--- src/rtl/spm_access_arbiter_if.sv ---
// Requester, boot-control and scratchpad signals of the SPM access arbiter.
// slave = arbiter side, master = requesters plus memory.
interface spm_access_arbiter_if #(
  parameter int ADDR_WIDTH     = 32,
  parameter int MEM_ADDR_WIDTH = 32,
  parameter int DATA_WIDTH     = 32
);
  localparam int NB = DATA_WIDTH / 8;

  logic                      a_valid;
  logic                      a_ready;
  logic                      a_write;
  logic [ADDR_WIDTH-1:0]     a_addr;
  logic [DATA_WIDTH-1:0]     a_wdata;
  logic [NB-1:0]             a_mask;
  logic                      a_rsp_valid;
  logic [DATA_WIDTH-1:0]     a_rsp_data;

  logic                      b_valid;
  logic                      b_ready;
  logic                      b_write;
  logic [ADDR_WIDTH-1:0]     b_addr;
  logic [DATA_WIDTH-1:0]     b_wdata;
  logic [NB-1:0]             b_mask;
  logic                      b_rsp_valid;
  logic [DATA_WIDTH-1:0]     b_rsp_data;

  logic                      b_done;
  logic                      boot_active;

  logic [MEM_ADDR_WIDTH-1:0] mem_rdAddress;
  logic [DATA_WIDTH-1:0]     mem_rdData;
  logic [MEM_ADDR_WIDTH-1:0] mem_wrAddress;
  logic [DATA_WIDTH-1:0]     mem_wrData;
  logic [NB-1:0]             mem_wrEnable;

  modport slave (
    input  a_valid, a_write, a_addr, a_wdata, a_mask,
    output a_ready, a_rsp_valid, a_rsp_data,
    input  b_valid, b_write, b_addr, b_wdata, b_mask,
    output b_ready, b_rsp_valid, b_rsp_data,
    input  b_done,
    output boot_active,
    output mem_rdAddress, mem_wrAddress, mem_wrData, mem_wrEnable,
    input  mem_rdData
  );

  modport master (
    output a_valid, a_write, a_addr, a_wdata, a_mask,
    input  a_ready, a_rsp_valid, a_rsp_data,
    output b_valid, b_write, b_addr, b_wdata, b_mask,
    input  b_ready, b_rsp_valid, b_rsp_data,
    output b_done,
    input  boot_active,
    input  mem_rdAddress, mem_wrAddress, mem_wrData, mem_wrEnable,
    output mem_rdData
  );
endinterface

--- src/rtl/spm_access_arbiter.sv ---
// Two-port scratchpad arbiter: B-only during BOOT, round-robin in RUN; one op per cycle,
// response 1 cycle after grant; ready = valid & grant, losers hold their request.
module spm_access_arbiter #(
  parameter int ADDR_WIDTH     = 32,
  parameter int MEM_ADDR_WIDTH = 32,
  parameter int DATA_WIDTH     = 32
) (
  input  logic                 clock,
  input  logic                 reset,
  spm_access_arbiter_if.slave  bus
);
  localparam int NB = DATA_WIDTH / 8;

  typedef enum logic {ST_BOOT = 1'b0, ST_RUN = 1'b1} state_t;

  state_t                    r_state;
  logic                      r_boot_active;
  logic                      r_pri_b;
  logic                      r_a_rsp_vld;
  logic                      r_b_rsp_vld;
  logic                      r_rsp_rd;

  logic                      w_gnt_a;
  logic                      w_gnt_b;
  logic                      w_sel_write;
  logic [MEM_ADDR_WIDTH-1:0] w_a_word;
  logic [MEM_ADDR_WIDTH-1:0] w_b_word;
  logic [MEM_ADDR_WIDTH-1:0] w_sel_word;
  logic [DATA_WIDTH-1:0]     w_sel_wdata;
  logic [NB-1:0]             w_sel_mask;
  logic                      w_a_rsp_vld;
  logic                      w_b_rsp_vld;

  // Byte address to word address; the cast zero-extends or truncates as needed.
  assign w_a_word = MEM_ADDR_WIDTH'(bus.a_addr >> 2);
  assign w_b_word = MEM_ADDR_WIDTH'(bus.b_addr >> 2);

  always_comb begin
    w_gnt_a = 1'b0;
    w_gnt_b = 1'b0;
    if (!reset) begin
      if (r_state == ST_BOOT) begin
        w_gnt_b = bus.b_valid;
      end else if (bus.a_valid && bus.b_valid) begin
        w_gnt_a = !r_pri_b;
        w_gnt_b = r_pri_b;
      end else begin
        w_gnt_a = bus.a_valid;
        w_gnt_b = bus.b_valid;
      end
    end
  end

  assign w_sel_write = w_gnt_a ? bus.a_write : bus.b_write;
  assign w_sel_word  = w_gnt_a ? w_a_word    : w_b_word;
  assign w_sel_wdata = w_gnt_a ? bus.a_wdata : bus.b_wdata;
  assign w_sel_mask  = w_gnt_a ? bus.a_mask  : bus.b_mask;

  always_comb begin
    bus.mem_rdAddress = '0;
    bus.mem_wrAddress = '0;
    bus.mem_wrData    = '0;
    bus.mem_wrEnable  = '0;
    if (w_gnt_a || w_gnt_b) begin
      if (w_sel_write) begin
        bus.mem_wrAddress = w_sel_word;
        bus.mem_wrData    = w_sel_wdata;
        bus.mem_wrEnable  = w_sel_mask;
      end else begin
        bus.mem_rdAddress = w_sel_word;
      end
    end
  end

  assign bus.a_ready = w_gnt_a;
  assign bus.b_ready = w_gnt_b;

  // Response valids are masked during reset so an in-flight response never escapes.
  assign w_a_rsp_vld     = r_a_rsp_vld && !reset;
  assign w_b_rsp_vld     = r_b_rsp_vld && !reset;
  assign bus.a_rsp_valid = w_a_rsp_vld;
  assign bus.b_rsp_valid = w_b_rsp_vld;
  assign bus.a_rsp_data  = (w_a_rsp_vld && r_rsp_rd) ? bus.mem_rdData : '0;
  assign bus.b_rsp_data  = (w_b_rsp_vld && r_rsp_rd) ? bus.mem_rdData : '0;
  assign bus.boot_active = r_boot_active;

  always_ff @(posedge clock) begin
    if (reset) begin
      r_state       <= ST_BOOT;
      r_boot_active <= 1'b1;
      r_pri_b       <= 1'b0;
      r_a_rsp_vld   <= 1'b0;
      r_b_rsp_vld   <= 1'b0;
      r_rsp_rd      <= 1'b0;
    end else begin
      if (r_state == ST_BOOT && bus.b_done) begin
        r_state       <= ST_RUN;
        r_boot_active <= 1'b0;
      end
      // Priority goes to whichever port was not granted last.
      if (w_gnt_a) begin
        r_pri_b <= 1'b1;
      end else if (w_gnt_b) begin
        r_pri_b <= 1'b0;
      end
      r_a_rsp_vld <= w_gnt_a;
      r_b_rsp_vld <= w_gnt_b;
      r_rsp_rd    <= (w_gnt_a || w_gnt_b) && !w_sel_write;
    end
  end
endmodule
--- src/flat_wrapper.sv ---
// flat-port wrapper written by rule: the top's interface ports become plain ports
module spm_access_arbiter_flat 
#(
  parameter int ADDR_WIDTH     = 32,
  parameter int MEM_ADDR_WIDTH = 32,
  parameter int DATA_WIDTH     = 32
)
  (clock, reset, bus_a_valid, bus_a_write, bus_a_addr, bus_a_wdata, bus_a_mask, bus_a_ready, bus_a_rsp_valid, bus_a_rsp_data, bus_b_valid, bus_b_write, bus_b_addr, bus_b_wdata, bus_b_mask, bus_b_ready, bus_b_rsp_valid, bus_b_rsp_data, bus_b_done, bus_boot_active, bus_mem_rdAddress, bus_mem_wrAddress, bus_mem_wrData, bus_mem_wrEnable, bus_mem_rdData);
  spm_access_arbiter_if #(.ADDR_WIDTH(ADDR_WIDTH), .MEM_ADDR_WIDTH(MEM_ADDR_WIDTH), .DATA_WIDTH(DATA_WIDTH)) bus_i ();
  input  logic clock;
  input  logic reset;
  input wire logic [$bits(bus_i.a_valid)-1:0] bus_a_valid;
  input wire logic [$bits(bus_i.a_write)-1:0] bus_a_write;
  input wire logic [$bits(bus_i.a_addr)-1:0] bus_a_addr;
  input wire logic [$bits(bus_i.a_wdata)-1:0] bus_a_wdata;
  input wire logic [$bits(bus_i.a_mask)-1:0] bus_a_mask;
  output wire logic [$bits(bus_i.a_ready)-1:0] bus_a_ready;
  output wire logic [$bits(bus_i.a_rsp_valid)-1:0] bus_a_rsp_valid;
  output wire logic [$bits(bus_i.a_rsp_data)-1:0] bus_a_rsp_data;
  input wire logic [$bits(bus_i.b_valid)-1:0] bus_b_valid;
  input wire logic [$bits(bus_i.b_write)-1:0] bus_b_write;
  input wire logic [$bits(bus_i.b_addr)-1:0] bus_b_addr;
  input wire logic [$bits(bus_i.b_wdata)-1:0] bus_b_wdata;
  input wire logic [$bits(bus_i.b_mask)-1:0] bus_b_mask;
  output wire logic [$bits(bus_i.b_ready)-1:0] bus_b_ready;
  output wire logic [$bits(bus_i.b_rsp_valid)-1:0] bus_b_rsp_valid;
  output wire logic [$bits(bus_i.b_rsp_data)-1:0] bus_b_rsp_data;
  input wire logic [$bits(bus_i.b_done)-1:0] bus_b_done;
  output wire logic [$bits(bus_i.boot_active)-1:0] bus_boot_active;
  output wire logic [$bits(bus_i.mem_rdAddress)-1:0] bus_mem_rdAddress;
  output wire logic [$bits(bus_i.mem_wrAddress)-1:0] bus_mem_wrAddress;
  output wire logic [$bits(bus_i.mem_wrData)-1:0] bus_mem_wrData;
  output wire logic [$bits(bus_i.mem_wrEnable)-1:0] bus_mem_wrEnable;
  input wire logic [$bits(bus_i.mem_rdData)-1:0] bus_mem_rdData;
  assign bus_i.a_valid = bus_a_valid;
  assign bus_i.a_write = bus_a_write;
  assign bus_i.a_addr = bus_a_addr;
  assign bus_i.a_wdata = bus_a_wdata;
  assign bus_i.a_mask = bus_a_mask;
  assign bus_a_ready = bus_i.a_ready;
  assign bus_a_rsp_valid = bus_i.a_rsp_valid;
  assign bus_a_rsp_data = bus_i.a_rsp_data;
  assign bus_i.b_valid = bus_b_valid;
  assign bus_i.b_write = bus_b_write;
  assign bus_i.b_addr = bus_b_addr;
  assign bus_i.b_wdata = bus_b_wdata;
  assign bus_i.b_mask = bus_b_mask;
  assign bus_b_ready = bus_i.b_ready;
  assign bus_b_rsp_valid = bus_i.b_rsp_valid;
  assign bus_b_rsp_data = bus_i.b_rsp_data;
  assign bus_i.b_done = bus_b_done;
  assign bus_boot_active = bus_i.boot_active;
  assign bus_mem_rdAddress = bus_i.mem_rdAddress;
  assign bus_mem_wrAddress = bus_i.mem_wrAddress;
  assign bus_mem_wrData = bus_i.mem_wrData;
  assign bus_mem_wrEnable = bus_i.mem_wrEnable;
  assign bus_i.mem_rdData = bus_mem_rdData;
  spm_access_arbiter #(.ADDR_WIDTH(ADDR_WIDTH), .MEM_ADDR_WIDTH(MEM_ADDR_WIDTH), .DATA_WIDTH(DATA_WIDTH)) u_core (.clock(clock), .reset(reset), .bus(bus_i));
endmodule
--- config.mk ---
export PLATFORM = ihp-sg13g2
export DESIGN_NAME = spm_access_arbiter_flat
export DESIGN_NICKNAME = d
export VERILOG_FILES = /design/src/rtl/spm_access_arbiter_if.sv /design/src/rtl/spm_access_arbiter.sv /design/src/flat_wrapper.sv
export SDC_FILE = /design/constraint.sdc
export NUM_CORES = 1
export LEC_CHECK = 0
export BUFFER_PORTS_ARGS = -buffer_cell sg13g2_buf_4
export CAP_MARGIN = 0
export CELL_PAD_IN_SITES_DETAIL_PLACEMENT = 0
export CELL_PAD_IN_SITES_GLOBAL_PLACEMENT = 2
export CORE_MARGIN = 20
export CORE_UTILIZATION = 16
export CTS_BUF_LIST = sg13g2_buf_4 sg13g2_buf_8
export CTS_CLUSTER_DIAMETER = 100
export CTS_CLUSTER_SIZE = 4
export DETAILED_ROUTE_END_ITERATION = 10
export PLACE_DENSITY = 0.95
export SYNTH_ARGS = -nofsm -noshare
export SYNTH_HDL_FRONTEND = slang
export SYNTH_SLANG_ARGS = --single-unit
--- constraint.sdc ---
create_clock -name clock -period 1.74 [get_ports clock]
set_input_delay 0.087 -clock clock [delete_from_list [all_inputs] [get_ports clock]]
set_output_delay 0.087 -clock clock [all_outputs]
set_load 0.01 [all_outputs]
==> results.yml, run 1 <==
placed_design:
  place_ws_ns: 0.343
  place_congestion: 0.619
  placed_cells: 770
  placed_cell_area_mm2: 0.00884
  hpwl_um: 20600
  io_buffer_count: 335
routing:
  drtAntennaViolNets: 0
  drtIter0Drc: 134
  drtPass1Iterations: 4
  vias_per_cell: 5.13
  wl_per_cell_um: 29.4
  drcViolationCount: 0
  vias: 3967
  finalWirelength_um: 22800
grt:
  grtUsageTotal: 0.0724
  antenna_found_initial: 0
  first_global_vias: 4149
  grt_overflow: 0
  grt_start_max_net_pins: 9
  grt_pass1_wl_um: 32300
setup_path:
  cp_max_fo: 8
  max_stage_delay_ns: 0.20
  cp.arrival_ns: 1.37
  slowest_stage: "dfrbpq_1"
  path_buf_inv: 4
  crit_chain: "nor2b_2, nand4_1, buf_1, buf_1, buf_1, o21ai_1, buf_4"
  cp_top_family: "buffers and inverters"
  required_ns: 1.65
  crit_type: "reg2out"
  crit_top_cell: "buf_1"
  critPathCaptureType: "output pin"
  startpoint_type: "register"
clock_tree:
  ctsHoldBuffers: 0
  clock_sinks: 6
  cts_tree: "done"
  cts_setup_buffers: 0
  cts.clk_slew.worst_paths_ns: 0.02
  insertion_delay_ns: 0.12
  ctsHtreeMaxLevel: 1
  cts-root-buf: "buf_8"
  clock_path_buffers: 2
  cts-resized-gates: 0
  numCtsBuffers: 3
synth:
  synth_area_mm2: 0.00405
  synth_warnings: 1
  ys_types: 22
  yosysSeqAreaShare: 0.0726
  synth_cells: 411
  avgSynthCellArea_um2: 9.85
  ys_ff_latch: 6
sta:
  hold_viol: 0
  fin_skew_ns: 0.00173
  fmax_mhz: 686
  timing.final.max_slew_violations: 0
  relSlewSlack: 0.881
  setup_tns_ns: 0
  worstMarginPinSlew_ns: 0.299
  layout_min_cycle_time_ns: 1.46
  rsz0062_at_grt: "false"
  drv_fanout: 0
  finalCritPeriodShare: 0.838
  whs_ns: 0.121
  worst_slack_ns: 0.282
  setup_viol: 0
finish:
  final_cell_count_no_fill: 773
  final_util: 0.362
  synthToLayoutAreaGrowth_pct: 120
  fin_area_mm2: 0.00891
  drive_gt1_frac: 0.440
  fillCellCount: 1686
  multi_input_area_mm2: 0.00271
  final_nets: 950
  n_antenna_cell: 0
  regArea_um2: 294
power_and_ir_drop:
  power.switching_mw: 0.262
  internal-power_mw: 0.635
  p_leak_nw: 1060
  max-vdd-ir-drop_mv: 3.06
  combPwrFrac: 0.594
  seqPwrFrac: 0.219
  clockPowerShare: 0.188
  power_density_mw_per_mm2: 101
  total_power_mw: 0.898
  swShare: 0.292
floorplan:
  taps: 0
  dieWidth_um: 199
  die_h_um: 199
  start_util: 0.164
  row_count: 41
  die-area_mm2: 0.0396
  coreArea_mm2: 0.0246
  ios: 344
flow_run:
  maxCapViolations: 0
hold_path:
  min_path_type: "in2reg"
outcome:
  status: "finished, final reports clean"
## per-layer routing
| metal | GRT usage | wire [µm] |
|---|---|---|
| Metal4 | 0 | 163 |
| Metal2 | 0.177 | 12000 |
| Metal3 | 0.119 | 10600 |
| Metal5 | 0 | 0 |
## registers in the layout (all words and copies together) (netlist names)
name and flops:
u_core.bus.boot_active 1, u_core.r_a_rsp_vld 1, u_core.r_pri_b 1, u_core.r_b_rsp_vld 1, u_core.r_state 1, u_core.r_rsp_rd 1
## cell families after synthesis
logic type             count (synthesis)  synth area share
and+or+nand+nor                      180             0.449
buffers and inverters                125             0.254
AOI/OAI and AO/OA                     98             0.220
DFF                                    6            0.0726
other                                  2           0.00358
## worst paths after layout
path	from	depth (start not counted)	slack [ns]	endpoint
max	u_core.r_state	7	0.28	bus_mem_wrData[23]
min	reset	2	0.12	u_core.r_pri_b
min reg2reg	u_core.r_pri_b	2	0.31	u_core.r_pri_b
max reg2reg	u_core.r_state	5	0.68	u_core.r_rsp_rd
## Yosys cell counts
cell      instances  area, µm²
nand4_1          98       1070
o21ai_1          96        871
and2_1           68        617
inv_1            68        370
buf_1            35        254
buf_2            14        127
dfrbpq_1          6        294
buf_16            5        227
nor2b_1           3       27.2
and3_1            2       25.4
buf_4             2       29.0
nand2_1           2       14.5
nand2b_1          2       18.1
nor2_1            2       14.5
a21o_1            1       12.7
a21oi_1           1       9.07
buf_8             1       23.6
nand3_1           1       9.07
nand3b_1          1       12.7
nor2b_2           1       12.7
tiehi             1       7.26
tielo             1       7.26
## power groups by stage
stage	Combinational [mW]	Sequential, mW	Clock [mW]
final	0.533	0.196	0.169
after global routing	0.576	0.197	0.176
after CTS	0.537	0.196	0.170
after detailed placement	0.535	0.197	0
after global placement	0.530	0.197	0
after floorplan	0.173	0.197	0
## cell type report
class                           count  share of cell area
Sequential cell                     6              0.0330
Inverter                           68              0.0415
Clock buffer                        3             0.00794
Tie cell                           10             0.00814
Timing Repair Buffer              408               0.605
Multi-Input combinational cell    278               0.304
## layout by cell type, fill, tap and decap left out
master	n
tiehi	6
buf_4	335
and3_1	2
and2_1	68
nand4_1	98
nand3b_1	1
nand3_1	1
nor2b_2	1
nor2b_1	3
dfrbpq_1	6
nand2_1	2
o21ai_1	96
buf_1	72
buf_8	3
a21o_1	1
nand2b_1	2
a21oi_1	1
inv_1	68
buf_2	1
nor2_1	2
tielo	4
Note: power is estimated with default switching activity, not from simulation.
==> run 2, diff against run 1 <==
--- a/config.mk
+++ b/config.mk
@@ -10,12 +10,12 @@
 export CELL_PAD_IN_SITES_DETAIL_PLACEMENT = 0
 export CELL_PAD_IN_SITES_GLOBAL_PLACEMENT = 2
 export CORE_MARGIN = 20
-export CORE_UTILIZATION = 16
+export CORE_UTILIZATION = 13
 export CTS_BUF_LIST = sg13g2_buf_4 sg13g2_buf_8
 export CTS_CLUSTER_DIAMETER = 100
 export CTS_CLUSTER_SIZE = 4
 export DETAILED_ROUTE_END_ITERATION = 10
-export PLACE_DENSITY = 0.95
+export PLACE_DENSITY = 0.87
 export SYNTH_ARGS = -nofsm -noshare
 export SYNTH_HDL_FRONTEND = slang
 export SYNTH_SLANG_ARGS = --single-unit
==> constraint.sdc (replaced) <==
create_clock -name clock -period 1.19 [get_ports clock]
set_input_delay 0.0595 -clock clock [delete_from_list [all_inputs] [get_ports clock]]
set_output_delay 0.0595 -clock clock [all_outputs]
set_load 0.01 [all_outputs]
==> run 2 against run 1 <==
- via count is 2.6% higher
- critical path depth stayed put
- non-clock buffer count is 21 higher
- first-iteration DRC count is 28% higher
- setup slack worse by 0.21 ns
- cell area is 6.7% higher
- global-route usage is 0.78 points lower
- critical path type unchanged
- worst hold slack worse by 0.024 ns
- largest power group unchanged
- clock power is 44% higher
- register-to-register slack worse by 0.42 ns
- critical endpoint is now bus_mem_wrData[7]
==> results.yml, run 2 (synthesis results as in run 1) <==
finish:
  drive_gt1_frac: 0.489
  n_antenna_cell: 0
  regArea_um2: 298
  layout_common_cells: "347 x buf_4, 98 x nand4_1, 96 x o21ai_1"
  fillCellCount: 2065
  final_common_cell: "buf_4"
  final_nets: 971
  multi_input_area_mm2: 0.00271
  synthToLayoutAreaGrowth_pct: 135
  final_cell_count_no_fill: 794
  final_util: 0.317
placed_design:
  place_congestion: 0.632
  placed_cells: 783
  hpwl_um: 21700
  place_ws_ns: -0.0233
  io_buffer_count: 335
floorplan:
  taps: 0
  dieWidth_um: 217
  coreArea_mm2: 0.0300
  ios: 344
  die_h_um: 217
  die-area_mm2: 0.0469
  row_count: 45
  start_util: 0.135
setup_path:
  crit_chain: "nor2b_2, nand4_1, buf_2, buf_8, buf_2, o21ai_1, buf_4"
  cp_max_fo: 8
  r2r_cells: 7
  crit_end: "bus_mem_wrData[7]"
  rrSetupSlack_ns: 0.26
  startpoint_type: "register"
  crit_top_cell: "buf_2"
  regToRegEndpoint: "u_core.r_rsp_rd"
  cp.arrival_ns: 1.06
  slowest_stage: "dfrbpq_2"
  crit_type: "reg2out"
  critPathLaunch: "u_core.r_state"
  r2r-start: "u_core.r_state"
  critPathCaptureType: "output pin"
  required_ns: 1.13
  max_stage_delay_ns: 0.19
clock_tree:
  clock_path_buffers: 2
  numCtsBuffers: 3
  cts-root-buf: "buf_8"
  insertion_delay_ns: 0.12
  ctsHoldBuffers: 0
  ctsHtreeMaxLevel: 1
  clock_sinks: 6
  cts_tree: "done"
  cts.clk_slew.worst_paths_ns: 0.02
power_and_ir_drop:
  power_density_mw_per_mm2: 145
  p_leak_nw: 1370
  max-vdd-ir-drop_mv: 1.63
routing:
  vias_per_cell: 5.13
  wl_per_cell_um: 30.0
  finalWirelength_um: 23800
  drtAntennaViolNets: 0
  drcViolationCount: 0
  vias: 4072
  drtPass1Iterations: 4
  drtIter0Drc: 172
grt:
  grtUsageTotal: 0.0645
  grt_pass1_wl_um: 33900
  grt_start_max_net_pins: 9
  antenna_found_initial: 0
  grt_overflow: 0
  first_global_vias: 4223
sta:
  setup_viol: 0
  fin_skew_ns: 0.000117
  fmax_mhz: 891
  timing.final.max_slew_violations: 0
  worst_slack_ns: 0.0676
  worstMarginPinSlew_ns: 0.197
  relSlewSlack: 0.922
  setup_tns_ns: 0
  whs_ns: 0.0969
  layout_min_cycle_time_ns: 1.12
  hold_viol: 0
  drv_fanout: 0
  rsz0062_at_grt: "true"
  finalCritPeriodShare: 0.943
outcome:
  status: "finished, final reports clean"
hold_path:
  min_path_type: "in2reg"
flow_run:
  maxCapViolations: 0
[run 2: cell types whose count changed in the layout (fill, tap and decap cells not counted)]
| cell | before | now |
|---|---|---|
| buf_1 | 72 | 49 |
| buf_2 | 1 | 16 |
| buf_8 | 3 | 18 |
| buf_4 | 335 | 347 |
| and2_1 | 68 | 66 |
| and2_2 | 0 | 2 |
| buf_16 | 0 | 2 |
| dfrbpq_1 | 6 | 4 |
| dfrbpq_2 | 0 | 2 |
[run 2: timing repair]
action,in CTS,in global routing
resized for setup,13,39
setup endpoints to repair,79,113
endpoints found under the hold margin,0,0
setup buffers,4,4
cloned,0,0
pin swaps,5,18
[run 2: report_power, final]
part / switching (mW) / internal (mW)
combinational: 0.330 / 0.514
clock: 0.0569 / 0.184
sequential: 0.00349 / 0.285
total: 0.390 / 0.983
[run 2: worst min path at each step]
stage	from	to	slack, ns	depth (start not counted)
global placement	reset	u_core.r_pri_b	0.23	2
detailed placement	reset	u_core.r_pri_b	0.23	2
global route	reset	u_core.r_pri_b	0.1	2
floorplan	reset	u_core.r_pri_b	0.11	1
finish	reset	u_core.r_pri_b	0.1	2
CTS	reset	u_core.r_pri_b	0.1	2
[run 2: final cells by class]
class,count,share of cell area
tie,10,0.00763
timing repair buffer,429,0.629
sequential,6,0.0313
multi-input combinational,278,0.285
clock buffer,3,0.00744
inverter,68,0.0389
[run 2: worst max-delay path, delay by kind of cell (launching register included)]
| family | cells | cell delay [ns] |
|---|---|---|
| DFF | 1 | 0.19 |
| and+or+nand+nor | 2 | 0.21 |
| AOI/OAI and AO/OA | 1 | 0.11 |
| buffers and inverters | 4 | 0.43 |
[run 2: metrics by stage]
stage | cell area, µm² | total power [mW]
3_5_place_dp | 9070 | 1.10
3_3_place_gp | 9060 | 1.09
5_1_grt | 9510 | 1.46
6_report | 9510 | 1.37
4_1_cts | 9230 | 1.36
2_1_floorplan | 4110 | 0.542
[run 2: metal layers]
layer / routed length [µm] / up-vias / track usage / part of all wire
Metal4: 409 / 0 / 0.000747 / 0.017
Metal5: 0 / - / 0 / 0
Metal1: - / 2180 / - / -
Metal2: 12700 / 1834 / 0.158 / 0.53
Metal3: 10700 / 58 / 0.105 / 0.45
